The PDK used here is IHP SG13G2 with a modified .lib file: the timing, capacitance and power values were changed, while the .lef, .gds and wire RC files are unchanged. All results below are for the modified .lib, and differ from what the original PDK gives.

File: src/rtl/wash_seq.sv
// Washing-machine program sequencer: wash, N rinses and spin with prescaled timing,
// drum reversal, pause and power-off abort. Optional buzzer via `WASH_SEQ_BUZZER_EN.
module wash_seq #(
  parameter int TICK_DIV = 50,
  parameter int TIME_W   = 6,
  parameter int WASH_T   = 20,
  parameter int RINSE_T  = 10,
  parameter int SPIN_T   = 8,
  parameter int RINSES   = 2,
  parameter int DIR_T    = 2,
  parameter int BUZZ_T   = 3
) (
  input  logic              clk,
  input  logic              rst,
  input  logic              power_on,
  input  logic              start,
  input  logic              i_stop,
  input  logic [1:0]        mode,
  output logic              led_wash,
  output logic              led_rinse,
  output logic              led_spin,
  output logic              led_done,
  output logic              led_stop,
  output logic              motor_fwd,
  output logic              motor_rev,
  output logic [TIME_W-1:0] remain,
  output logic [2:0]        rinse_no,
  output logic              buzzer
);

  localparam int PW      = (TICK_DIV > 2) ? $clog2(TICK_DIV) : 1;
  localparam int DW      = (DIR_T > 1) ? $clog2(DIR_T) : 1;
  localparam int QUICK_T = ((WASH_T / 2) < 1) ? 1 : (WASH_T / 2);
  localparam logic [PW-1:0] PRESC_LAST = PW'(TICK_DIV - 1);
  localparam logic [DW-1:0] DIR_LAST   = DW'(DIR_T - 1);
  localparam logic [2:0]    STD_RINSES = 3'(RINSES);

  typedef enum logic [2:0] {
    S_IDLE  = 3'd0,
    S_WASH  = 3'd1,
    S_RINSE = 3'd2,
    S_SPIN  = 3'd3,
    S_DONE  = 3'd4,
    S_PAUSE = 3'd5
  } state_t;

  function automatic logic [2:0] rinse_count(input logic [1:0] m);
    case (m)
      2'b00:   rinse_count = STD_RINSES;
      2'b01:   rinse_count = 3'd1;
      2'b10:   rinse_count = STD_RINSES;
      default: rinse_count = 3'd0;
    endcase
  endfunction

  function automatic logic [TIME_W-1:0] phase_dur(input state_t ph, input logic [1:0] m);
    case (ph)
      S_WASH:  phase_dur = (m == 2'b01) ? TIME_W'(QUICK_T) : TIME_W'(WASH_T);
      S_RINSE: phase_dur = TIME_W'(RINSE_T);
      S_SPIN:  phase_dur = TIME_W'(SPIN_T);
      default: phase_dur = {TIME_W{1'b0}};
    endcase
  endfunction

  state_t            state_q, state_d, ret_q, ret_d, state_s, next_s, disp_s;
  logic [1:0]        mode_q, mode_d;
  logic [PW-1:0]     presc_q, presc_d, presc_s;
  logic [TIME_W-1:0] remain_q, remain_d, remain_s;
  logic [2:0]        rinse_q, rinse_d, rinse_s, rinse_sel_s, nr_s;
  logic [DW-1:0]     dir_cnt_q, dir_cnt_d, dir_cnt_s;
  logic              dir_rev_q, dir_rev_d, dir_rev_s;
  logic              resume_q, resume_d;
  logic              load_s, tick_s, run_dir_s;
  logic              led_wash_q, led_rinse_q, led_spin_q, led_done_q, led_stop_q;
  logic              led_wash_d, led_rinse_d, led_spin_d, led_done_d, led_stop_d;
  logic              motor_fwd_q, motor_rev_q, motor_fwd_d, motor_rev_d;
  logic [2:0]        rinse_no_q, rinse_no_d;

  // Next-state: the case yields either an in-phase update or a request to load a new phase.
  always_comb begin
    state_s     = state_q;
    ret_d       = ret_q;
    mode_d      = mode_q;
    presc_s     = presc_q;
    remain_s    = remain_q;
    rinse_s     = rinse_q;
    dir_cnt_s   = dir_cnt_q;
    dir_rev_s   = dir_rev_q;
    resume_d    = 1'b0;
    load_s      = 1'b0;
    next_s      = S_IDLE;
    rinse_sel_s = 3'd0;
    nr_s        = rinse_count(mode_q);
    tick_s      = (presc_q == PRESC_LAST);
    if (!power_on) begin
      state_s   = S_IDLE;
      ret_d     = S_IDLE;
      presc_s   = {PW{1'b0}};
      remain_s  = {TIME_W{1'b0}};
      rinse_s   = 3'd0;
      dir_cnt_s = {DW{1'b0}};
      dir_rev_s = 1'b0;
    end else begin
      case (state_q)
        S_IDLE: begin
          presc_s = {PW{1'b0}};
          if (start && !i_stop) begin
            mode_d = mode;
            load_s = 1'b1;
            case (mode)
              2'b10: begin
                if (STD_RINSES != 3'd0) begin
                  next_s      = S_RINSE;
                  rinse_sel_s = 3'd1;
                end else begin
                  next_s = S_SPIN;
                end
              end
              2'b11:   next_s = S_SPIN;
              default: next_s = S_WASH;
            endcase
          end else begin
            mode_d = mode_q;
          end
        end
        S_WASH, S_RINSE, S_SPIN: begin
          if (i_stop) begin
            // a tick landing here is dropped; the prescaler stays at its last count
            state_s = S_PAUSE;
            ret_d   = state_q;
          end else if (resume_q) begin
            presc_s = presc_q;
          end else if (!tick_s) begin
            presc_s = presc_q + PW'(1);
          end else if (remain_q > TIME_W'(1)) begin
            presc_s  = {PW{1'b0}};
            remain_s = remain_q - TIME_W'(1);
            if ((state_q != S_SPIN) && (dir_cnt_q == DIR_LAST)) begin
              dir_cnt_s = {DW{1'b0}};
              dir_rev_s = ~dir_rev_q;
            end else if (state_q != S_SPIN) begin
              dir_cnt_s = dir_cnt_q + DW'(1);
            end else begin
              dir_cnt_s = dir_cnt_q;
            end
          end else begin
            load_s = 1'b1;
            case (state_q)
              S_WASH: begin
                if (nr_s != 3'd0) begin
                  next_s      = S_RINSE;
                  rinse_sel_s = 3'd1;
                end else begin
                  next_s = S_SPIN;
                end
              end
              S_RINSE: begin
                if (rinse_q < nr_s) begin
                  next_s      = S_RINSE;
                  rinse_sel_s = rinse_q + 3'd1;
                end else begin
                  next_s = S_SPIN;
                end
              end
              default: next_s = S_DONE;
            endcase
          end
        end
        S_PAUSE: begin
          if (!i_stop) begin
            state_s  = ret_q;
            resume_d = 1'b1;
          end else begin
            state_s = S_PAUSE;
          end
        end
        S_DONE: begin
          if (!start) begin
            state_s = S_IDLE;
          end else begin
            state_s = S_DONE;
          end
        end
        default: begin
          state_s  = S_IDLE;
          remain_s = {TIME_W{1'b0}};
          rinse_s  = 3'd0;
        end
      endcase
    end
    state_d   = load_s ? next_s : state_s;
    presc_d   = load_s ? {PW{1'b0}} : presc_s;
    remain_d  = load_s ? phase_dur(next_s, mode_d) : remain_s;
    rinse_d   = load_s ? rinse_sel_s : rinse_s;
    dir_cnt_d = load_s ? {DW{1'b0}} : dir_cnt_s;
    dir_rev_d = load_s ? 1'b0 : dir_rev_s;
  end

  // Output decode from next-state values so every output comes straight from a flop.
  always_comb begin
    disp_s      = (state_d == S_PAUSE) ? ret_d : state_d;
    run_dir_s   = (state_d == S_WASH) || (state_d == S_RINSE);
    led_wash_d  = (disp_s == S_WASH);
    led_rinse_d = (disp_s == S_RINSE);
    led_spin_d  = (disp_s == S_SPIN);
    led_done_d  = (state_d == S_DONE);
    led_stop_d  = (state_d == S_PAUSE);
    motor_fwd_d = (run_dir_s && !dir_rev_d) || (state_d == S_SPIN);
    motor_rev_d = run_dir_s && dir_rev_d;
    rinse_no_d  = (disp_s == S_RINSE) ? rinse_d : 3'd0;
  end

  // Sequencer state registers.
  always_ff @(posedge clk or posedge rst) begin
    if (rst) begin
      state_q   <= S_IDLE;
      ret_q     <= S_IDLE;
      mode_q    <= 2'b00;
      presc_q   <= {PW{1'b0}};
      remain_q  <= {TIME_W{1'b0}};
      rinse_q   <= 3'd0;
      dir_cnt_q <= {DW{1'b0}};
      dir_rev_q <= 1'b0;
      resume_q  <= 1'b0;
    end else begin
      state_q   <= state_d;
      ret_q     <= ret_d;
      mode_q    <= mode_d;
      presc_q   <= presc_d;
      remain_q  <= remain_d;
      rinse_q   <= rinse_d;
      dir_cnt_q <= dir_cnt_d;
      dir_rev_q <= dir_rev_d;
      resume_q  <= resume_d;
    end
  end

  // Registered panel and motor outputs.
  always_ff @(posedge clk or posedge rst) begin
    if (rst) begin
      led_wash_q  <= 1'b0;
      led_rinse_q <= 1'b0;
      led_spin_q  <= 1'b0;
      led_done_q  <= 1'b0;
      led_stop_q  <= 1'b0;
      motor_fwd_q <= 1'b0;
      motor_rev_q <= 1'b0;
      rinse_no_q  <= 3'd0;
    end else begin
      led_wash_q  <= led_wash_d;
      led_rinse_q <= led_rinse_d;
      led_spin_q  <= led_spin_d;
      led_done_q  <= led_done_d;
      led_stop_q  <= led_stop_d;
      motor_fwd_q <= motor_fwd_d;
      motor_rev_q <= motor_rev_d;
      rinse_no_q  <= rinse_no_d;
    end
  end

  assign led_wash  = led_wash_q;
  assign led_rinse = led_rinse_q;
  assign led_spin  = led_spin_q;
  assign led_done  = led_done_q;
  assign led_stop  = led_stop_q;
  assign motor_fwd = motor_fwd_q;
  assign motor_rev = motor_rev_q;
  assign remain    = remain_q;
  assign rinse_no  = rinse_no_q;

`ifdef WASH_SEQ_BUZZER_EN
  localparam int BUZZ_CYC = BUZZ_T * TICK_DIV;
  localparam int BW       = (BUZZ_CYC > 0) ? $clog2(BUZZ_CYC + 1) : 1;

  logic [BW-1:0] buzz_cnt_q, buzz_cnt_d;
  logic          buzzer_q, buzzer_d;

  // Buzzer window counts down from DONE entry and collapses as soon as DONE is left.
  always_comb begin
    if ((state_d == S_DONE) && (state_q != S_DONE)) begin
      buzz_cnt_d = BW'(BUZZ_CYC);
    end else if ((state_d == S_DONE) && (buzz_cnt_q != {BW{1'b0}})) begin
      buzz_cnt_d = buzz_cnt_q - BW'(1);
    end else begin
      buzz_cnt_d = {BW{1'b0}};
    end
    buzzer_d = (buzz_cnt_d != {BW{1'b0}});
  end

  // Buzzer registers.
  always_ff @(posedge clk or posedge rst) begin
    if (rst) begin
      buzz_cnt_q <= {BW{1'b0}};
      buzzer_q   <= 1'b0;
    end else begin
      buzz_cnt_q <= buzz_cnt_d;
      buzzer_q   <= buzzer_d;
    end
  end

  assign buzzer = buzzer_q;
`else
  assign buzzer = 1'b0;
`endif

endmodule
File: config.mk
export PLATFORM = ihp-sg13g2
export DESIGN_NAME = wash_seq
export DESIGN_NICKNAME = d
export VERILOG_FILES = /design/src/rtl/wash_seq.sv
export SDC_FILE = /design/constraint.sdc
export NUM_CORES = 1
export LEC_CHECK = 0
export BUFFER_PORTS_ARGS = -buffer_cell sg13g2_buf_1
export CORE_MARGIN = 30
export CORE_UTILIZATION = 35
export CTS_BUF_LIST = sg13g2_buf_4
export DETAILED_ROUTE_END_ITERATION = 8
export LIB_FILES = /design/modified/sg13g2_stdcell_typ_1p20V_25C.lib
export SLEW_MARGIN = 20
export SYNTH_ARGS = -nofsm -noshare
export SYNTH_HDL_FRONTEND = slang
export SYNTH_SLANG_ARGS = --single-unit
File: constraint.sdc
create_clock -name clk -period 2.15 [get_ports clk]
set_clock_uncertainty 0.05 [all_clocks]
set_input_delay 0.3225 -clock clk [delete_from_list [all_inputs] [get_ports clk]]
set_output_delay 0.3225 -clock clk [all_outputs]
set_load 0.02 [all_outputs]
File: ihp-sg13g2_excerpts/config.mk
# Some lines of ihp-sg13g2/config.mk
# The design's config.mk overrides what is set with ?=.
export DONT_USE_CELLS += \
sg13g2_lgcp_1 \
sg13g2_sighold \
sg13g2_slgcp_1 \
sg13g2_dfrbp_2
export MIN_ROUTING_LAYER    ?= Metal2
export MAX_ROUTING_LAYER    ?= Metal5
File: ihp-sg13g2_excerpts/tech.lef
# Some lines of ihp-sg13g2/lef/sg13g2_tech.lef
LAYER Metal2
  TYPE ROUTING ;
  DIRECTION VERTICAL ;
  PITCH 0.48 ;
  WIDTH 0.20 ;
END Metal2
LAYER Metal3
  TYPE ROUTING ;
  DIRECTION HORIZONTAL ;
  PITCH 0.42 ;
  WIDTH 0.20 ;
END Metal3
LAYER Metal4
  TYPE ROUTING ;
  DIRECTION VERTICAL ;
  PITCH 0.48 ;
  WIDTH 0.20 ;
END Metal4
LAYER Metal5
  TYPE ROUTING ;
  DIRECTION HORIZONTAL ;
  PITCH 0.42 ;
  WIDTH 0.20 ;
END Metal5
# Some lines of ihp-sg13g2/lef/sg13g2_stdcell.lef
SITE CoreSite
  CLASS CORE ;
  SIZE 0.48 BY 3.78 ;
END CoreSite
File: ihp-sg13g2_excerpts/setRC.tcl
# Some lines of ihp-sg13g2/setRC.tcl
# kohm/um and pF/um, for estimates until the routed wires are extracted.
set_layer_rc -layer Metal2 -resistance 2.53519E-03 -capacitance 1.69121E-04
set_layer_rc -layer Metal3 -resistance 1.54329E-03 -capacitance 1.82832E-04
set_layer_rc -layer Metal4 -resistance 6.31424E-04 -capacitance 1.66454E-04
set_layer_rc -layer Metal5 -resistance 6.84051E-04 -capacitance 8.57431E-05
set_wire_rc -signal -resistance 2.07259E-03 -capacitance 1.73072E-04
set_wire_rc -clock -resistance 2.48603E-03 -capacitance 1.44812E-04
File: ihp-sg13g2_excerpts/modified/cells.lib
/* Modified .lib (not the original IHP SG13G2 values) */
/* Excerpt of the modified library that the flow read. Cells: for some kinds of gate, the type with
   the most total area after synthesis of run 1. Some cells of the worst setup path after layout of
   run 1 are included. Some of that path's arcs have their delay table, with only the index points
   near the path's slews and loads. Where several tables fit an arc's edges, the slowest sets its
   delay; tables that set no delay on this path are left out. Further tables are examples, with
   their first few index points only. Other cells, attributes and tables are omitted. */
/* /design/modified/sg13g2_stdcell_typ_1p20V_25C.lib (modified) */
library (sg13g2_stdcell_typ_1p20V_25C) {
  delay_model : table_lookup;
  capacitive_load_unit (1,pf);
  leakage_power_unit : "1pW";
  time_unit : "1ns";
  voltage_unit : "1V";
  nom_voltage : 1.2;
  power_lut_template (POWER_7x7ds1) {
    variable_1 : input_transition_time;
    variable_2 : total_output_net_capacitance;
  }
  lu_table_template (TIMING_DELAY_7x7ds1) {
    variable_1 : input_net_transition;
    variable_2 : total_output_net_capacitance;
  }
  power_lut_template (passive_POWER_7x1ds1) {
    variable_1 : input_transition_time;
  }
  cell (sg13g2_a21oi_1) {
    area : 9.072;
    cell_leakage_power : 81.2787;
    pin (Y) {
      direction : "output";
      function : "!((A1*A2)+B1)";
      max_capacitance : 0.3;
    }
    pin (A1) {
      direction : "input";
      capacitance : 0.0029235;
    }
    pin (A2) {
      direction : "input";
      capacitance : 0.00295801;
    }
    pin (B1) {
      direction : "input";
      capacitance : 0.00279194;
    }
  }
  cell (sg13g2_a221oi_1) {
    area : 14.5152;
    pin (Y) {
      direction : "output";
      function : "!((A1*A2)+(B1*B2)+C1)";
      max_capacitance : 0.3;
      timing () {
        related_pin : "A2";
        timing_sense : negative_unate;
        timing_type : combinational;
        when : "(A1 * B1 * !B2 * !C1)";
        cell_rise (TIMING_DELAY_7x7ds1) {
          index_1 ("0.0186, 0.0966, 0.174");
          index_2 ("0.001, 0.0234, 0.039");
          values ( \
            "0.221821, 0.595182, 0.851802", \
            "0.278421, 0.654132, 0.911139", \
            "0.316871, 0.697925, 0.955342" \
          );
        }
      }
    }
    pin (A1) {
      direction : "input";
      capacitance : 0.00287755;
    }
    pin (A2) {
      direction : "input";
      capacitance : 0.0029124;
    }
    pin (B1) {
      direction : "input";
      capacitance : 0.00283679;
    }
    pin (B2) {
      direction : "input";
      capacitance : 0.00292997;
    }
    pin (C1) {
      direction : "input";
      capacitance : 0.00277022;
    }
  }
  cell (sg13g2_and2_1) {
    area : 9.072;
    cell_leakage_power : 82.566;
    pin (X) {
      direction : "output";
      function : "(A*B)";
      max_capacitance : 0.3;
      timing () {
        related_pin : "A";
        timing_sense : positive_unate;
        timing_type : combinational;
        cell_rise (TIMING_DELAY_7x7ds1) {
          index_1 ("0.0186, 0.0966");
          index_2 ("0.001, 0.0234, 0.039");
          values ( \
            "0.0742532, 0.151292, 0.200239", \
            "0.110306, 0.188434, 0.237297" \
          );
        }
      }
    }
    pin (A) {
      direction : "input";
      capacitance : 0.00264426;
    }
    pin (B) {
      direction : "input";
      capacitance : 0.00263756;
    }
  }
  cell (sg13g2_buf_1) {
    area : 7.2576;
    cell_leakage_power : 86.0473;
    pin (X) {
      direction : "output";
      function : "A";
      max_capacitance : 0.3;
      timing () {
        related_pin : "A";
        timing_sense : positive_unate;
        timing_type : combinational;
        cell_fall (TIMING_DELAY_7x7ds1) {
          index_1 ("0.174, 0.3294");
          index_2 ("0.001, 0.0234");
          values ( \
            "0.131776, 0.20433", \
            "0.165906, 0.243236" \
          );
        }
      }
    }
    pin (A) {
      direction : "input";
      capacitance : 0.00219549;
    }
  }
  cell (sg13g2_dfrbpq_1) {
    area : 48.9888;
    cell_leakage_power : 342.046;
    pin (Q) {
      direction : "output";
      function : "IQ";
      max_capacitance : 0.3;
    }
    pin (CLK) {
      direction : "input";
      capacitance : 0.00210496;
      internal_power () {
        rise_power (passive_POWER_7x1ds1) {
          index_1 ("0.0186, 0.0966");
          values ( \
            "0.0086165, 0.00831519" \
          );
        }
      }
    }
    pin (D) {
      direction : "input";
      capacitance : 0.00107891;
    }
    pin (RESET_B) {
      direction : "input";
      capacitance : 0.00386586;
    }
    ff (IQ,IQN) {
      clear : "RESET_B'";
      clocked_on : "CLK";
      next_state : "D";
    }
  }
  cell (sg13g2_dfrbpq_2) {
    area : 50.8032;
    pin (Q) {
      direction : "output";
      function : "IQ";
      max_capacitance : 0.6;
      timing () {
        related_pin : "CLK";
        timing_sense : non_unate;
        timing_type : rising_edge;
        cell_rise (TIMING_DELAY_7x7ds1) {
          index_1 ("0.0186, 0.0966, 0.174");
          index_2 ("0.001, 0.0468");
          values ( \
            "0.291413, 0.416286", \
            "0.356749, 0.481606", \
            "0.401444, 0.526273" \
          );
        }
      }
    }
    pin (CLK) {
      direction : "input";
      capacitance : 0.00211209;
    }
    pin (D) {
      direction : "input";
      capacitance : 0.00108169;
    }
    pin (RESET_B) {
      direction : "input";
      capacitance : 0.00389935;
    }
    ff (IQ,IQN) {
      clear : "RESET_B'";
      clocked_on : "CLK";
      next_state : "D";
    }
  }
  cell (sg13g2_inv_1) {
    area : 5.4432;
    cell_leakage_power : 42.8422;
    pin (Y) {
      direction : "output";
      function : "!(A)";
      max_capacitance : 0.3;
      timing () {
        related_pin : "A";
        timing_sense : negative_unate;
        timing_type : combinational;
        cell_rise (TIMING_DELAY_7x7ds1) {
          index_1 ("0.0186, 0.0966, 0.174");
          index_2 ("0.001, 0.0234");
          values ( \
            "0.0359882, 0.14857", \
            "0.0697084, 0.222913", \
            "0.0865538, 0.281803" \
          );
        }
      }
    }
    pin (A) {
      direction : "input";
      capacitance : 0.00249468;
    }
  }
  cell (sg13g2_mux2_1) {
    area : 18.144;
    cell_leakage_power : 120.706;
    pin (X) {
      direction : "output";
      function : "(!S*A0)+(S*A1)";
      max_capacitance : 0.3;
      timing () {
        related_pin : "A0";
        timing_sense : positive_unate;
        timing_type : combinational;
        cell_rise (TIMING_DELAY_7x7ds1) {
          index_1 ("0.0186, 0.0966, 0.174");
          index_2 ("0.001, 0.0234");
          values ( \
            "0.101091, 0.191455", \
            "0.146533, 0.237323", \
            "0.177456, 0.269389" \
          );
        }
      }
    }
    pin (A0) {
      direction : "input";
      capacitance : 0.00258591;
    }
    pin (A1) {
      direction : "input";
      capacitance : 0.00268269;
    }
    pin (S) {
      direction : "input";
      capacitance : 0.00469679;
    }
  }
  cell (sg13g2_nand2_1) {
    area : 7.2576;
    cell_leakage_power : 54.4346;
    pin (Y) {
      direction : "output";
      function : "!(A*B)";
      max_capacitance : 0.3;
      timing () {
        related_pin : "A";
        timing_sense : negative_unate;
        timing_type : combinational;
        cell_rise (TIMING_DELAY_7x7ds1) {
          index_1 ("0.0186, 0.0966");
          index_2 ("0.001, 0.0234, 0.039");
          values ( \
            "0.0236267, 0.0903347, 0.1353", \
            "0.0454538, 0.134694, 0.181263" \
          );
        }
      }
      internal_power () {
        related_pin : "B";
        rise_power (POWER_7x7ds1) {
          index_1 ("0.0186, 0.0966, 0.174");
          index_2 ("0.001, 0.0234");
          values ( \
            "0.00260868, 0.00280599", \
            "0.00240467, 0.00262394", \
            "0.00256025, 0.00254147" \
          );
        }
      }
    }
    pin (A) {
      direction : "input";
      capacitance : 0.00253962;
    }
    pin (B) {
      direction : "input";
      capacitance : 0.00262075;
    }
  }
  cell (sg13g2_nor2_1) {
    area : 7.2576;
    cell_leakage_power : 49.7541;
    pin (Y) {
      direction : "output";
      function : "!(A+B)";
      max_capacitance : 0.3;
      timing () {
        related_pin : "A";
        timing_sense : negative_unate;
        timing_type : combinational;
        cell_fall (TIMING_DELAY_7x7ds1) {
          index_1 ("0.0186, 0.0966, 0.174");
          index_2 ("0.001, 0.0234");
          values ( \
            "0.0261529, 0.0797259", \
            "0.0534942, 0.128177", \
            "0.0691734, 0.164991" \
          );
        }
      }
    }
    pin (A) {
      direction : "input";
      capacitance : 0.0022501;
    }
    pin (B) {
      direction : "input";
      capacitance : 0.0021601;
    }
  }
  cell (sg13g2_o21ai_1) {
    area : 9.072;
    cell_leakage_power : 68.3856;
    pin (Y) {
      direction : "output";
      function : "!((A1+A2)*B1)";
      max_capacitance : 0.3;
      timing () {
        related_pin : "A1";
        timing_sense : negative_unate;
        timing_type : combinational;
        cell_rise (TIMING_DELAY_7x7ds1) {
          index_1 ("0.0186, 0.0966");
          index_2 ("0.001, 0.0234, 0.039");
          values ( \
            "0.114299, 0.382402, 0.565983", \
            "0.163046, 0.437815, 0.621879" \
          );
        }
      }
      internal_power () {
        related_pin : "B1";
        rise_power (POWER_7x7ds1) {
          index_1 ("0.0186, 0.0966");
          index_2 ("0.001, 0.0234, 0.039");
          values ( \
            "0.00170888, 0.00222709, 0.0022194", \
            "0.00155412, 0.00198893, 0.00202825" \
          );
        }
      }
    }
    pin (A1) {
      direction : "input";
      capacitance : 0.00269724;
    }
    pin (A2) {
      direction : "input";
      capacitance : 0.00267248;
    }
    pin (B1) {
      direction : "input";
      capacitance : 0.0025677;
    }
  }
  cell (sg13g2_or2_1) {
    area : 9.072;
    cell_leakage_power : 68.937;
    pin (X) {
      direction : "output";
      function : "(A+B)";
      max_capacitance : 0.3;
    }
    pin (A) {
      direction : "input";
      capacitance : 0.00204906;
    }
    pin (B) {
      direction : "input";
      capacitance : 0.00190661;
    }
  }
  cell (sg13g2_or4_1) {
    area : 14.5152;
    pin (X) {
      direction : "output";
      function : "(A+B+C+D)";
      max_capacitance : 0.3;
      timing () {
        related_pin : "D";
        timing_sense : positive_unate;
        timing_type : combinational;
        cell_fall (TIMING_DELAY_7x7ds1) {
          index_1 ("0.0186, 0.0966");
          index_2 ("0.001, 0.0234");
          values ( \
            "0.157603, 0.254732", \
            "0.186565, 0.28409" \
          );
        }
      }
    }
    pin (A) {
      direction : "input";
      capacitance : 0.00214792;
    }
    pin (B) {
      direction : "input";
      capacitance : 0.00207263;
    }
    pin (C) {
      direction : "input";
      capacitance : 0.00204544;
    }
    pin (D) {
      direction : "input";
      capacitance : 0.0019773;
    }
  }
  cell (sg13g2_tielo) {
    area : 7.2576;
    cell_leakage_power : 29.5025;
    pin (L_LO) {
      direction : "output";
      function : "0";
    }
  }
  cell (sg13g2_xnor2_1) {
    area : 14.5152;
    cell_leakage_power : 126.599;
    pin (Y) {
      direction : "output";
      function : "!(A^B)";
      max_capacitance : 0.3;
      timing () {
        related_pin : "A";
        timing_sense : non_unate;
        timing_type : combinational;
        cell_rise (TIMING_DELAY_7x7ds1) {
          index_1 ("0.0186, 0.0966");
          index_2 ("0.001, 0.0234, 0.039");
          values ( \
            "0.0821381, 0.281487, 0.417284", \
            "0.123726, 0.33006, 0.466407" \
          );
        }
      }
    }
    pin (A) {
      direction : "input";
      capacitance : 0.00545314;
    }
    pin (B) {
      direction : "input";
      capacitance : 0.00493566;
    }
  }
}
# results with the modified .lib
Word level (Yosys, flattened, before mapping)

Cells that the tools add are included.

Register bits: 36
Latch bits: 0
Memory bits (writable): 0
ROM bits: 0
Output and inout port bits: 17
Word-level logic and storage cells: 161
Memories kept: 0

Add/subtract/negate cells: 4
$mul: 0
Div/mod/pow operators: 0
$lt $le $gt $ge: 2
Equal/unequal tests: 36
Shift operators: 0
Multiplexer cells: 83
Bitwise operators: 1
Reductions and logical operators: 18

Operators with widths:

| cell                                                                             | number |
|---|---|
| 3-bit 2-to-1 mux                                                                 | 24 |
| 6-bit 2-to-1 mux                                                                 | 12 |
| 1-bit 2-to-1 mux                                                                 | 31 |
| 3-bit by 2-bit == test with 1-bit output (second input constant)                 | 8 |
| 3-bit case mux with 2 select lines                                               | 4 |
| 6-bit case mux with 2 select lines                                               | 2 |
| 4-bit != test (second input constant)                                            | 4 |
| 5-bit case mux with 3 select lines                                               | 1 |
| 3-bit by 1-bit == test with 1-bit output (second input constant)                 | 4 |
| 3-bit == test (second input constant)                                            | 4 |
| 3-bit by 2-bit != test with 1-bit output (second input constant)                 | 4 |
| 3-bit case mux with 4 select lines                                               | 1 |
| 3-bit by 1-bit != test with 1-bit output (second input constant)                 | 3 |
| 2-bit 2-to-1 mux                                                                 | 4 |
| 4-bit by 1-bit != test with 1-bit output (second input constant)                 | 2 |
| 2-bit case mux with 2 select lines                                               | 2 |
| 6-bit by 1-bit adder with 6-bit output (second input constant)                   | 1 |
| 2-bit == test (second input constant)                                            | 3 |
| 6-bit == test (second input constant)                                            | 1 |
| 6-bit by 1-bit greater-than comparator with 1-bit output (second input constant) | 1 |
| 6-bit AND reduction                                                              | 1 |
| 3-bit OR reduction                                                               | 2 |
| 6-bit OR reduction                                                               | 1 |
| 6-bit by 1-bit subtractor with 6-bit output (second input constant)              | 1 |
| other kinds (17)                                                                 | 23 |

Logic depth before layout (Yosys ltp)

Gate-level depths: netlist of run 1.

Word-level depth: 17
Mapped depth: 10

Least setup slack after synthesis of run 1

OpenSTA, ideal clock, no wires.

Kind: input to register
From: input port i_stop
To: register rinse_no_q[0], in the netlist rinse_no[0]
Arrival time: 2.038 ns
Data required time: 1.833 ns
Path slack: -0.205 ns
Cell stages on the path: 8
Cells stage by stage: buf_8 > or2_1 > nor4_2 > a221oi_1 > a221oi_1 > buf_2 > nand3b_1 > a21oi_1

Longest elaborated chain between the ends: 10
Elaborated cells between the ends (all ways): 27
Classes of those cells: eq/ne: 2; mux: 23; reduce/logical: 2

Ends and longest elaborated chain:

| item                                                                                     | line | text |
|---|---|---|
| start: declaration                                                                       | 17   | `input logic i_stop,` |
| 1-bit zero test                                                                          | n/a  |  |
| 1-bit logical AND                                                                        | 107  | `if (start && !i_stop) begin` |
| 2-bit 2-to-1 mux or 1-bit 2-to-1 mux (tied branches)                                     | 107  |  |
| 3-bit case mux with 2 select lines or 1-bit case mux with 2 select lines (tied branches) | 104  | `case (state_q)` |
| 3-bit 2-to-1 mux or 1-bit 2-to-1 mux (tied branches)                                     | 95   | `if (!power_on) begin` |
| 3-bit 2-to-1 mux                                                                         | 191  | `state_d = load_s ? next_s : state_s;` |
| 3-bit == test                                                                            | 201  | `disp_s = (state_d == S_PAUSE) ? ret_d : state_d;` |
| 3-bit 2-to-1 mux                                                                         | 201  |  |
| 3-bit by 2-bit == test with 1-bit output                                                 | 210  | `rinse_no_d = (disp_s == S_RINSE) ? rinse_d : 3'd0;` |
| 3-bit 2-to-1 mux *                                                                       | 210  |  |
| net rinse_no_d[0]                                                                        | 77   | `logic [2:0] rinse_no_q, rinse_no_d;` |
| end signal: assignment                                                                   | 257  | `rinse_no_q <= rinse_no_d;` |
| end: declaration                                                                         | 77   |  |

The timed path passes the listed nets; every way through them passes the cells marked *.
A chain may end at the register's enable or synchronous reset.

Worst setup path in the final report of run 1

From: register state_q[1]
To: register rinse_no_q[1], in the netlist rinse_no[1]

Longest elaborated chain between the ends: 13
Elaborated cells between the ends (all ways): 38
Classes of those cells: eq/ne: 7; mux: 28; reduce/logical: 3

Ends and longest elaborated chain:

| item                                                                                                 | line     | text |
|---|---|---|
| start: declaration                                                                                   | 65       | `state_t state_q, state_d, ret_q, ret_d, state_s, next_s, disp_s;` |
| start signal: assignment                                                                             | 226      | `state_q <= state_d;` |
| 3-bit by 2-bit == test with 1-bit output or 3-bit by 1-bit == test with 1-bit output (tied branches) | 104, 148 |  |
| 3-bit case mux with 2 select lines                                                                   | 148      | `case (state_q)` |
| 3-bit 2-to-1 mux                                                                                     | 135      | `end else if (remain_q > TIME_W'(1)) begin` |
| 3-bit 2-to-1 mux                                                                                     | 133      | `end else if (!tick_s) begin` |
| 3-bit 2-to-1 mux                                                                                     | 131      | `end else if (resume_q) begin` |
| 3-bit 2-to-1 mux                                                                                     | 127      | `if (i_stop) begin` |
| 3-bit case mux with 2 select lines                                                                   | 104      |  |
| 3-bit 2-to-1 mux                                                                                     | 95       |  |
| 3-bit 2-to-1 mux                                                                                     | 191      |  |
| 3-bit == test                                                                                        | 201      |  |
| 3-bit 2-to-1 mux                                                                                     | 201      |  |
| 3-bit by 2-bit == test with 1-bit output                                                             | 210      |  |
| 3-bit 2-to-1 mux *                                                                                   | 210      |  |
| net rinse_no_d[1]                                                                                    | 77       |  |

Marks and branches as above.

Use of the excerpt's cells after synthesis of run 1

Cells by type:

| cell type        | number | area of all instances (µm²) |
|---|---|---|
| dfrbpq_1         | 36     | 1763.6 |
| o21ai_1          | 29     | 263.1 |
| nand2_1          | 25     | 181.4 |
| a21oi_1          | 17     | 154.2 |
| nor2_1           | 19     | 137.9 |
| a221oi_1         | 9      | 130.6 |
| inv_1            | 14     | 76.2 |
| and2_1           | 8      | 72.6 |
| mux2_1           | 3      | 54.4 |
| buf_1            | 7      | 50.8 |
| or2_1            | 5      | 45.4 |
| or4_1            | 2      | 29.0 |
| xnor2_1          | 1      | 14.5 |
| tielo            | 1      | 7.3 |
| other types (13) | 65     | 698.3 |
| total            | 241    | 3679.4 |

Cell delays on the worst setup path of the routed design of run 1

Extracted parasitics: loads include the wires, and delays are computed at the effective capacitance, not at the whole load.

Kind: register to register
Launch clock arrival: 0.2907 ns

Arc by arc:

| cell type | timing arc | transitions  | wire delay to the input (ns) | slew at the input (ns) | fanout | output load (pF) | arc delay (ns) |
|---|---|---|---|---|---|---|---|
| dfrbpq_2  | CLK to Q   | rise to rise | 0.0000                       | 0.0511                 | 4      | 0.0182           | 0.3654 |
| or2_1     | B to X     | rise to rise | 0.0000                       | 0.0859                 | 2      | 0.0101           | 0.1216 |
| nor2_1    | A to Y     | rise to fall | 0.0001                       | 0.0570                 | 2      | 0.0075           | 0.0581 |
| a221oi_1  | A2 to Y    | fall to rise | 0.0001                       | 0.0410                 | 3      | 0.0142           | 0.4576 |
| a221oi_1  | B1 to Y    | rise to fall | 0.0002                       | 0.4400                 | 1      | 0.0028           | 0.2854 |
| buf_1     | A to X     | fall to fall | 0.0000                       | 0.2428                 | 3      | 0.0098           | 0.1761 |
| or4_1     | D to X     | fall to fall | 0.0000                       | 0.0563                 | 4      | 0.0191           | 0.2501 |
| a22oi_1   | B1 to Y    | fall to rise | 0.0003                       | 0.1088                 | 1      | 0.0021           | 0.1824 |

Arrival time: 2.1882 ns
Data required time: 2.1241 ns
Path slack: -0.0641 ns

# results with the modified .lib
==> results.env, run 1 <==
MAX-CAP-VIOLATIONS=0
FF2FF_SETUP_SLACK_NS=-0.06
POSTROUTEWIRELENGTH_UM=7913
ANTENNA_CELLS=0
IR_WORST_VDD_uV=1919
LAYOUT_MIN_CYCLE_TIME_NS=2.214
VIAS=2073
ANTENNA_LEFT=0
SYN_INST=241
CRITPATHSLOWESTCELL='sg13g2_a221oi_1'
FANOUT_VIOLATIONS=0
NUM-FILL-CELLS=660
HOLD_VIOL=0
ROUTE.DETAILED.DRC=0
YOSYS_WARNINGS=1
LAYOUT_COMMONEST_CELL='sg13g2_buf_1'
SYNTH_LARGEST_AREA_CELL='sg13g2_dfrbpq_1'
MOST-COMMON-LAYOUT-CELLS='sg13g2_buf_1, sg13g2_dfrbpq_1, sg13g2_o21ai_1'
POST_CTS_HOLD_BUFFER_COUNT=0
TIMING_WORST_SLEW_PIN_VALUE_NS=0.4400
NUMBER_OF_LEVELS_IN_THE_CLOCK_H_TREE=3
VIA_DENSITY_PER_INSTANCE=6.115
FLOW.AREA_GROWTH_FROM_SYNTHESIS_PCT=22.58
FIRST_GLOBAL_VIAS=2077
CRIT_PATH_END_KIND='flip-flop'
SHARE_OF_SYNTHESIZED_AREA_OCCUPIED_BY_FLIP_FLOPS_AND_LATCHES_PCT=47.93
CLK_PATH_BUF_DEPTH=2
POWER_PER_CELL_AREA_nW_PER_UM2=296.8
DIE_Y_UM=162.5
CLOCK-SINKS=36
DIE-AREA_UM2=26420
SEQ_AREA_UM2=1769
CRITPATHLAUNCHTYPE='flip-flop'
HIGHEST_CELL_DELAY_ON_THE_WORST_TIMING_PATH_NS=0.46
GRT_ANTENNA_BEFORE_REPAIR=0
MULTI_INPUT_AREA_UM2=1771
HOLD_PATH.STARTPOINT='mode[0]'
TOTAL_SETUP_VIOLATIONS_REPORTED_AT_THE_END_OF_THE_FLOW=4
METAL2_LENGTH_UM=3877
RR_STARTPOINT='state_q[1]'
ROUTABILITYCONGESTION=0.4871
R2R.WORST_PATH.CELLS=7
FLOORPLAN.INITIALDENSITY_PCT=35.26
WORSTSETUPPATHTYPE='reg2reg'
DIE_X_UM=162.5
UNREPAIRED_SETUP_ENDPOINTS_AFTER_GLOBAL_ROUTING='true'
MIN_PATH_TYPE='in2reg'
CTS-BUFFERS-INSERTED=9
SYNTHESIS.NETS=248
CLK-INSERTION-DELAY-LATE_NS=0.29
FINAL-INSTANCE-COUNT-EXCL-FILL=339
SETUP.WORST_PATH.START='state_q[1]'
IOS=24
OUTCOME='finished, violations left'
REGTOREGENDPOINT='rinse_no[1]'
DRT_PRE_ANTENNA_ITERS=4
CRITICAL_PATH_CELL_BY_CELL='or2_1 > nor2_1 > a221oi_1 > a221oi_1 > buf_1 > or4_1 > a22oi_1'
VIOLATIONS='negative setup slack'
ROW_COUNT=27
YOSYS_REGISTER_BITS=36
FMAX_GHz=0.4517
HALF_PERIMETER_WIRE_LENGTH_AFTER_DETAILED_PLACEMENT_UM=6331
TOTAL_NUMBER_OF_TAP_CELLS=0
CLK_PIN_SLEW_NS=0.05
FINAL_CORE_UTIL_PCT=43.23
FIN_NETS=344
METAL3ROUTEDLENGTH_UM=3681
DRT_ITER0_DRC=109
WORST-ENDPOINT-ARRIVAL_NS=2.19
HOLD-PATH-ENDPOINT='mode_q[0]'
ROUTE.METAL4.WL_UM=347
YOSYSUNIQUECELLTYPES=27
POST_SYNTH_INSTANCE_AREA_UM2=3680
LEAKAGEPOWER_nW=205.8
YOSYSTOPAREACELLSHARE_PCT=47.93
TIMING.CRITICAL_PATH.MODE_CELL='sg13g2_a221oi_1'
FINAL.PERIOD_UTILIZATION_PCT=103.0
GLOBALROUTE.TOTALOVERFLOW=0
SYNTH_AREA_LEADERS='sg13g2_dfrbpq_1, sg13g2_o21ai_1, sg13g2_nand2_1'
DRT-WIRELENGTH-PER-CELL_UM=23.34
SLEW_HEADROOM_PCT=82.45
LAYOUT-DRIVE-GT1-SHARE_PCT=10.03
POSTLAYOUTSETUPSLACKWORST_NS=-0.06410
PEAK_FANOUT_ALONG_THE_CRITICAL_PATH=4
CP_DATA_REQUIRED_TIME_NS=2.12
PIN_COUNT_OF_THE_BIGGEST_NET_ENTERING_GLOBAL_ROUTING=9
HOLD_CRITICAL_PATH_DEPTH=2
CLOCKROOTBUFFER='sg13g2_buf_4'
PLACEDCELLCOUNT=319
FINAL_MAX_SLEW_VIOL_COUNT=0
GRT_FIRST_PASS_WIRELENGTH_UM=12350
CTS_TREE='done'
PORT-BUFFER-COUNT=22
TRACK_USAGE_PCT=4.167
SYN-MEAN-INSTANCE-AREA_UM2=15.27
PLACEABLECOREAREA_UM2=10430
state kept, by name (all words and copies together), names as in the netlist, 2 cells and up:
signal and count:
remain 6, rinse_no 3, state_q 3, rinse_q 3
mode_q 2, presc_q 6, ret_q 3
worst max-delay path, delay by kind of cell, from the launching register on:
kind	cells	cell delay [ns]
buf+inv	1	0.18
flops	1	0.37
compound gates	3	0.93
simple gates	3	0.43
final cells by class:
type,instances,share of cell area [%]
Clock inverter,4,0.4827
Sequential cell,36,39.22
Multi-Input combinational cell,179,39.26
Clock buffer,9,2.896
Timing Repair Buffer,96,16.29
Tie cell,1,0.1609
Inverter,14,1.689
per-layer routing:
| metal | vias to the layer above | global-route usage, % | share of wire (%) |
|---|---|---|---|
| Metal5 | - | 0 | 0.088 |
| Metal4 | 2 | 0.06843 | 4.4 |
| Metal3 | 73 | 7.030 | 47 |
| Metal2 | 927 | 9.872 | 49 |
| Metal1 | 1071 | - | - |
timing repair:
| action | CTS | global route |
|---|---|---|
| setup buffers | 4 | 5 |
| gates resized for setup | 6 | 11 |
| pin swaps | 4 | 17 |
| setup endpoints to repair | 8 | 17 |
how the worst max path moves through the flow:
stage	to	slack, ns
after global placement	rinse_no[1]	-0.07
after detailed placement	rinse_no[1]	-0.07
after floorplan	rinse_no[0]	-0.11
final	rinse_no[1]	-0.06
after global routing	rinse_no[1]	-0.21
after CTS	rinse_no[1]	-0.05
stage by stage:
stage | instance area, µm² | setup WS, ns | TNS, ns | power, mW | hold WS (ns)
global route | 4511 | -0.2065 | -1.859 | 1.401 | 0.2795
finish | 4511 | -0.06410 | -0.1509 | 1.339 | 0.3009
global placement | 4237 | -0.06732 | -0.2303 | 0.9780 | 0.4221
CTS | 4434 | -0.04678 | -0.07874 | 1.335 | 0.2932
floorplan | 3701 | -0.1122 | -0.3946 | 0.8920 | 0.3856
detailed placement | 4237 | -0.07259 | -0.2877 | 0.9793 | 0.4194
where the power goes:
part / switching, mW / internal [mW]
registers: 0.0126 / 0.740
logic: 0.132 / 0.105
clock network: 0.140 / 0.208
total: 0.285 / 1.05
logic make-up (layout without fill, tap and decap cells):
| family | after synthesis | count (layout) | synth area share (%) |
|---|---|---|---|
| buffers and inverters | 25 | 123 | 4.833 |
| AND/OR/NAND/NOR | 111 | 111 | 27.47 |
| flip-flops | 36 | 36 | 47.93 |
| multiplexers | 3 | 3 | 1.479 |
| XOR/XNOR | 1 | 1 | 0.3945 |
| AO/OA/AOI/OAI | 64 | 64 | 17.70 |
| other | 1 | 1 | 0.1973 |
Yosys cell counts:
cell type        count
sg13g2_dfrbpq_1     36
sg13g2_o21ai_1      29
sg13g2_nand2_1      25
sg13g2_nor2_1       19
sg13g2_a21oi_1      17
sg13g2_inv_1        14
sg13g2_nand2b_1     10
sg13g2_nor3_1       10
sg13g2_a221oi_1      9
sg13g2_and2_1        8
sg13g2_buf_1         7
sg13g2_nand3b_1      7
sg13g2_nor2b_1       7
sg13g2_a22oi_1       6
sg13g2_nand3_1       6
sg13g2_or2_1         5
sg13g2_nand4_1       4
sg13g2_nor4_1        4
sg13g2_a21o_1        3
sg13g2_buf_2         3
sg13g2_mux2_1        3
sg13g2_nor4_2        2
sg13g2_or3_1         2
sg13g2_or4_1         2
sg13g2_buf_8         1
sg13g2_tielo         1
sg13g2_xnor2_1       1
Power figures use the tool's default switching activity.
==> run 2, diff against run 1 <==
--- a/config.mk
+++ b/config.mk
@@ -6,11 +6,14 @@
 export NUM_CORES = 1
 export LEC_CHECK = 0
 export BUFFER_PORTS_ARGS = -buffer_cell sg13g2_buf_1
+export CELL_PAD_IN_SITES_DETAIL_PLACEMENT = 1
+export CELL_PAD_IN_SITES_GLOBAL_PLACEMENT = 1
 export CORE_MARGIN = 30
 export CORE_UTILIZATION = 35
 export CTS_BUF_LIST = sg13g2_buf_4
 export DETAILED_ROUTE_END_ITERATION = 8
 export LIB_FILES = /design/modified/sg13g2_stdcell_typ_1p20V_25C.lib
+export PLACE_DENSITY_LB_ADDON = 0.1
 export SLEW_MARGIN = 20
 export SYNTH_ARGS = -nofsm -noshare
 export SYNTH_HDL_FRONTEND = slang
# results with the modified .lib
==> run 2 against run 1 <==
The run still ends with negative setup slack unresolved; first-iteration DRC count decreased by 28%; maximum frequency decreased by 1.6%; non-clock buffer count increased by 6; worst hold slack got worse by 0.011 ns; critical path depth increased by 4; flip-flop and latch count unchanged; final cell count increased by 1.8%; global-route usage increased by 0.48 points; setup slack got worse by 0.035 ns; die area unchanged; critical path type unchanged.
==> results.env, run 2 (synthesized netlist as in run 1, its figures left out) <==
OUTCOME='finished, violations left'
VIOLATIONS='negative setup slack'
DRT-WIRELENGTH-PER-CELL_UM=25.42  # +8.9%
POWER_PER_CELL_AREA_nW_PER_UM2=294.0  # -0.94%
SETUP-TNS-FINAL_NS=-0.3945  # -0.2436 ns
FIRST_GLOBAL_VIAS=2257  # +8.7%
SETUP.WORST_PATH.START='remain[5]'
TOTAL_SETUP_VIOLATIONS_REPORTED_AT_THE_END_OF_THE_FLOW=10  # +6
GRT_ANTENNA_BEFORE_REPAIR=0  # unchanged
POSTLAYOUTSETUPSLACKWORST_NS=-0.09951  # -0.03541 ns
CLK-INSERTION-DELAY-LATE_NS=0.30  # about the same
LEAKAGEPOWER_nW=186.4  # -9.5%
CTS-BUFFERS-INSERTED=9  # unchanged
POWER.TOTAL_mW=1.343  # +0.33%
VIAS=2068  # -0.24%
ROW_COUNT=27  # unchanged
GLOBALROUTEMETAL2UTIL_PCT=11.24  # +1.4 points
FINAL_CORE_UTIL_PCT=43.78  # +0.56 points
TRACK_USAGE_PCT=4.651  # +0.48 points
CTS_TREE='done'
MIN_PATH_TYPE='in2reg'
ANTENNA_CELLS=0  # unchanged
LAYOUT_COMMONEST_CELL='sg13g2_buf_1'
DRT_PRE_ANTENNA_ITERS=4  # unchanged
NUMBER_OF_LEVELS_IN_THE_CLOCK_H_TREE=3  # unchanged
GRT.BUSIEST_LAYER='Metal2'
TIMING_WORST_SLEW_PIN_VALUE_NS=0.3444  # -0.09554 ns
POST_DP_CELL_AREA_UM2=4244  # +0.17%
ROUTABILITYCONGESTION=0.4887  # +0.33%
LAYOUT-DRIVE-GT1-SHARE_PCT=11.30  # +1.3 points
GRTUSAGEMETAL4_PCT=0  # -0.068 points
VIA_DENSITY_PER_INSTANCE=5.994  # -2.0%
WORST-ENDPOINT-ARRIVAL_NS=2.23  # +0.04 ns
PIN_COUNT_OF_THE_BIGGEST_NET_ENTERING_GLOBAL_ROUTING=9  # unchanged
NUM-FILL-CELLS=796  # +21%
WORSTSETUPPATHTYPE='reg2reg'
CLK_PIN_SLEW_NS=0.05  # about the same
DIE_X_UM=162.5  # unchanged
FIN_NETS=350  # +1.7%
IR_WORST_VDD_uV=3715  # +94%
METAL3_USAGE_PCT=7.734  # +0.70 points
DIE-AREA_UM2=26420  # unchanged
FINAL-INSTANCE-COUNT-EXCL-FILL=345  # +1.8%
PORT-BUFFER-COUNT=22  # unchanged
FANOUT_VIOLATIONS=0  # unchanged
CLOCK-SINKS=36  # unchanged
HALF_PERIMETER_WIRE_LENGTH_AFTER_DETAILED_PLACEMENT_UM=7016  # +11%
ANTENNA_LEFT=0  # unchanged
HOLD_VIOL=0  # unchanged
PLACEDCELLCOUNT=320  # +0.31%
IOS=24  # unchanged
FLOORPLAN.INITIALDENSITY_PCT=35.26  # unchanged
DIE_Y_UM=162.5  # unchanged
CLK_PATH_BUF_DEPTH=2  # unchanged
CP_DATA_REQUIRED_TIME_NS=2.13  # about the same
CRIT_PATH_END_KIND='flip-flop'
SLEW_HEADROOM_PCT=86.26  # +3.8 points
UNREPAIRED_SETUP_ENDPOINTS_AFTER_GLOBAL_ROUTING='true'
CRITPATHLAUNCHTYPE='flip-flop'
GRT_FIRST_PASS_WIRELENGTH_UM=13780  # +12%
CLOCKROOTBUFFER='sg13g2_buf_4'
TOTAL_NUMBER_OF_TAP_CELLS=0  # unchanged
PLACEABLECOREAREA_UM2=10430  # unchanged
MAX-CAP-VIOLATIONS=0  # unchanged
FINAL_MAX_SLEW_VIOL_COUNT=0  # unchanged
FLOW.AREA_GROWTH_FROM_SYNTHESIS_PCT=24.16
LAYOUT_MIN_CYCLE_TIME_NS=2.250  # +0.03541 ns
FMAX_GHz=0.4445  # -1.6%
POST-ROUTE-CELL-AREA_UM2=4569  # +1.3%
POSTROUTEWIRELENGTH_UM=8771  # +11%
POST_CTS_HOLD_BUFFER_COUNT=0  # unchanged
DRT_ITER0_DRC=79  # -28%
RR_STARTPOINT='remain[5]'
HOLD_PATH.STARTPOINT='mode[0]'
PEAK_FANOUT_ALONG_THE_CRITICAL_PATH=6  # +2
MOST-COMMON-LAYOUT-CELLS='sg13g2_buf_1, sg13g2_dfrbpq_1, sg13g2_o21ai_1'
FINAL.PERIOD_UTILIZATION_PCT=104.6  # +1.6 points
ROUTE.DETAILED.DRC=0  # unchanged
GLOBALROUTE.TOTALOVERFLOW=0  # unchanged
## run 2: worst max-delay path, stage by stage (launching register included)
cell and delay, ns:
sg13g2_dfrbpq_2 0.34, sg13g2_or4_1 0.26, sg13g2_buf_1 0.12, sg13g2_or2_1 0.14, sg13g2_nor4_1 0.11, sg13g2_buf_2 0.15
sg13g2_a221oi_1 0.18, sg13g2_buf_2 0.19, sg13g2_buf_2 0.11, sg13g2_buf_8 0.10, sg13g2_or3_1 0.17, sg13g2_o21ai_1 0.08
## run 2: per-layer routing
layer | vias up | wire length, µm
Metal1 | 1087 | -
Metal3 | 22 | 4183
Metal5 | - | 13
Metal2 | 957 | 4476
Metal4 | 2 | 97
## run 2: per-stage QoR
stage	setup slack (ns)	hold WS [ns]
floorplan	-0.1122	0.3856
global placement	-0.1257	0.4291
global route	-0.2742	0.2734
detailed placement	-0.2327	0.4400
finish	-0.09951	0.2895
CTS	-0.1112	0.2871
## run 2: area by class of cell
type                            instances  area, µm²  area share, %
Sequential cell                        36       1771          38.76
Multi-Input combinational cell        179       1762          38.56
Timing Repair Buffer                  102      794.7          17.39
Clock buffer                            9      130.6          2.859
Inverter                               14      81.65          1.787
Clock inverter                          4      21.77         0.4766
Tie cell                                1      7.258         0.1589
## run 2: worst paths after layout
check / endpoint / slack, ns / depth (start not counted)
setup reg to reg: motor_fwd / -0.1 / 11
hold / removal: mode_q[0] / 0.29 / 2
hold reg to reg: rinse_q[1] / 0.46 / 2
min in group asynchronous: state_q[0] / 0.69 / 3
setup / recovery: motor_fwd / -0.1 / 11
max in group asynchronous: presc_q[4] / 1.15 / 3
## run 2: where the power goes
| group | switching [mW] | internal [mW] |
|---|---|---|
| Clock | 0.145 | 0.209 |
| Combinational | 0.132 | 0.105 |
| Sequential | 0.0126 | 0.740 |
| Total | 0.290 | 1.05 |
## run 2: timing repair
action	4_1_cts	5_1_grt
endpoints found under the setup margin	11	22
pin swaps	7	17
hold endpoints to repair	0	0
setup buffers	4	12
resized for setup	8	17
==> run 3, diff against run 2 <==
--- a/config.mk
+++ b/config.mk
@@ -13,7 +13,7 @@
 export CTS_BUF_LIST = sg13g2_buf_4
 export DETAILED_ROUTE_END_ITERATION = 8
 export LIB_FILES = /design/modified/sg13g2_stdcell_typ_1p20V_25C.lib
-export PLACE_DENSITY_LB_ADDON = 0.1
+export PLACE_DENSITY = 0.69
 export SLEW_MARGIN = 20
 export SYNTH_ARGS = -nofsm -noshare
 export SYNTH_HDL_FRONTEND = slang
# results with the modified .lib
==> run 3 against run 2 <==
The flow still finishes with violations (negative setup slack); maximum frequency decreased by 1.8%; global-route usage about the same; final cell count decreased by 3.5%; final area decreased by 2.5%; non-clock buffer count decreased by 12; flip-flop and latch count unchanged; power decreased by 1.1%; sequential share of layout area increased by 0.97 points; via count decreased by 2.3%; register-to-register slack got worse by 0.04 ns; wire length decreased by 1.6%; critical path type unchanged; largest cell class unchanged.
==> results.env, run 3 (synthesized netlist as in run 1, its figures left out) <==
ROUTE.DETAILED.DRC=0  # unchanged
POWER_REPORT.INTERNAL_TOTAL_mW=1.041  # -1.2%
TIMING_WORST_SLEW_PIN_VALUE_NS=0.3413  # -0.003159 ns
DP_SLACK_NS=-0.1961  # +0.03656 ns
SEQ_POWER_SHARE_PCT=56.6  # +0.6 points
LEAKAGEPOWER_nW=190.0  # +1.9%
FLOW.AREA_GROWTH_FROM_SYNTHESIS_PCT=21.01
IR_WORST_VDD_uV=5514  # +48%
RR_STARTPOINT='remain[5]'
VIOLATIONS='negative setup slack'
HOLD_CRITICAL_PATH_DEPTH=2  # unchanged
FIN_NETS=338  # -3.4%
CLK_PATH_BUF_DEPTH=2  # unchanged
TRACK_USAGE_PCT=4.606  # -0.045 points
FLOORPLAN.INITIALDENSITY_PCT=35.26  # unchanged
POSTLAYOUTSETUPSLACKWORST_NS=-0.1399  # -0.04036 ns
CLK-INSERTION-DELAY-LATE_NS=0.30  # about the same
LAYOUT-DRIVE-GT1-SHARE_PCT=10.21  # -1.1 points
FMAX_GHz=0.4367  # -1.8%
FANOUT_VIOLATIONS=0  # unchanged
DIE_Y_UM=162.5  # unchanged
CRITPATHLAUNCHTYPE='flip-flop'
WORST-ENDPOINT-ARRIVAL_NS=2.26  # +0.03 ns
PEAK_FANOUT_ALONG_THE_CRITICAL_PATH=4  # -2
CLOCK-SINKS=36  # unchanged
CLK_PIN_SLEW_NS=0.05  # about the same
FINAL.PERIOD_UTILIZATION_PCT=106.5  # +1.9 points
ROW_COUNT=27  # unchanged
DRT_PRE_ANTENNA_ITERS=4  # unchanged
OUTCOME='finished, violations left'
DIE-AREA_UM2=26420  # unchanged
PWR-SHARE-COMB_PCT=16.6  # -1.0 points
MAX-CAP-VIOLATIONS=0  # unchanged
HALF_PERIMETER_WIRE_LENGTH_AFTER_DETAILED_PLACEMENT_UM=6901  # -1.6%
CRIT_PATH_END_KIND='flip-flop'
R2R.WORST_PATH.CELLS=8  # -3
DRT_ITER0_DRC=117  # +48%
WHS_NS=0.2949  # +0.005390 ns
HOLD-PATH-ENDPOINT='mode_q[0]'
ANTENNA_LEFT=0  # unchanged
TOTAL_SETUP_VIOLATIONS_REPORTED_AT_THE_END_OF_THE_FLOW=14  # +4
WORSTSETUPPATHTYPE='reg2reg'
MIN_PATH_TYPE='in2reg'
POST-ROUTE-CELL-AREA_UM2=4453  # -2.5%
UNREPAIRED_SETUP_ENDPOINTS_AFTER_GLOBAL_ROUTING='true'
REGTOREGENDPOINT='rinse_no[1]'
SLEW_HEADROOM_PCT=86.39  # +0.13 points
GLOBALROUTE.TOTALOVERFLOW=0  # unchanged
DIE_X_UM=162.5  # unchanged
CP_DATA_REQUIRED_TIME_NS=2.12  # about the same
VIA_DENSITY_PER_INSTANCE=6.066  # +1.2%
VIAS=2020  # -2.3%
PIN_COUNT_OF_THE_BIGGEST_NET_ENTERING_GLOBAL_ROUTING=9  # unchanged
POSTROUTEWIRELENGTH_UM=8635  # -1.6%
FIRST_GLOBAL_VIAS=2174  # -3.7%
ROUTABILITYCONGESTION=0.4841  # -0.94%
GRT_FIRST_PASS_WIRELENGTH_UM=13740  # -0.31%
GRT_ANTENNA_BEFORE_REPAIR=0  # unchanged
POWER.SHARE.CLOCK_PCT=26.7  # +0.4 points
MOST-COMMON-LAYOUT-CELLS='sg13g2_buf_1, sg13g2_dfrbpq_1, sg13g2_o21ai_1'
PLACEABLECOREAREA_UM2=10430  # unchanged
FINAL_MAX_SLEW_VIOL_COUNT=0  # unchanged
CTS_TREE='done'
POWER_PER_CELL_AREA_nW_PER_UM2=298.5  # +1.5%
P_SW_uW=288.0  # -0.57%
POST_DP_CELL_AREA_UM2=4208  # -0.86%
ANTENNA_CELLS=0  # unchanged
FF2FF_SETUP_SLACK_NS=-0.14  # -0.04 ns
PORT-BUFFER-COUNT=22  # unchanged
LAYOUT_MIN_CYCLE_TIME_NS=2.290  # +0.04036 ns
NUMBER_OF_LEVELS_IN_THE_CLOCK_H_TREE=3  # unchanged
HOLD_PATH.STARTPOINT='mode[0]'
LAYOUT_COMMONEST_CELL='sg13g2_buf_1'
CTS-BUFFERS-INSERTED=9  # unchanged
HOLD_VIOL=0  # unchanged
CLOCKROOTBUFFER='sg13g2_buf_4'
POWER.SHARE.SWITCHING_PCT=21.67  # +0.10 points
IOS=24  # unchanged
DRT-WIRELENGTH-PER-CELL_UM=25.93  # +2.0%
TOTAL_NUMBER_OF_TAP_CELLS=0  # unchanged
## run 3: cell count changes in the layout (fill, tap and decap cells not counted), sizes merged
cell / change
buf: -12
## run 3: cell type report
class | count | area (µm²)
Sequential cell | 36 | 1769
Multi-Input combinational cell | 179 | 1765
Fill cell | 792 | 5982
Timing Repair Buffer | 90 | 680.4
Inverter | 14 | 78.02
Clock buffer | 9 | 130.6
Tie cell | 1 | 7.258
Clock inverter | 4 | 21.77
## run 3: routing by layer
metal   vias to the layer above  routed length (µm)  global-route usage, %
Metal1                     1061                   -                      -
Metal4                        0                 166                      0
Metal5                        -                   0                      0
Metal2                      928                4608                  11.31
Metal3                       31                3860                  7.522
## run 3: power by group through the flow
| stage | combinational [mW] | clock [mW] | sequential, mW |
|---|---|---|---|
| 2_1_floorplan | 0.120 | 0 | 0.772 |
| 3_3_place_gp | 0.210 | 0 | 0.761 |
| 3_5_place_dp | 0.212 | 0 | 0.763 |
| 4_1_cts | 0.219 | 0.367 | 0.752 |
| 5_1_grt | 0.245 | 0.401 | 0.755 |
| 6_report | 0.221 | 0.355 | 0.753 |
## run 3: worst max-delay path: stages (launching register included)
cell and delay [ns]:
sg13g2_dfrbpq_2 0.33, sg13g2_or4_1 0.28, sg13g2_nor4_2 0.14, sg13g2_a221oi_1 0.22, sg13g2_buf_2 0.17, sg13g2_a221oi_1 0.23, sg13g2_buf_2 0.18, sg13g2_nand3b_1 0.19
sg13g2_a22oi_1 0.21
## run 3: through the flow
stage / power [mW] / setup TNS (ns) / instances / util (%)
2_1_floorplan: 0.8920 / -0.3946 / 241 / -
3_3_place_gp: 0.9707 / -0.07993 / 314 / 40.32
3_5_place_dp: 0.9749 / -1.056 / 314 / 40.32
4_1_cts: 1.337 / -0.2622 / 330 / 42.08
5_1_grt: 1.401 / -3.472 / 333 / 42.67
6_report: 1.329 / -1.049 / 333 / 42.67
## run 3: worst max-delay path by stage
stage               start  slack (ns)  depth (start not counted)     endpoint
2_1_floorplan      i_stop       -0.11                          8  rinse_no[0]
3_3_place_gp   state_q[0]       -0.04                          8  rinse_no[1]
3_5_place_dp   state_q[0]       -0.20                          8  rinse_no[1]
4_1_cts         remain[2]       -0.09                          8  rinse_no[0]
5_1_grt         remain[5]       -0.29                          8  rinse_no[1]
6_report        remain[5]       -0.14                          8  rinse_no[1]
## run 3: repair_timing
item / in CTS / in global routing
setup buffers: 3 / 4
hold buffers: 0 / 0
pin swaps: 2 / 12
gates cloned: 0 / 0
setup endpoints to repair: 14 / 19
gates resized for setup: 3 / 10
hold endpoints to repair: 0 / 0
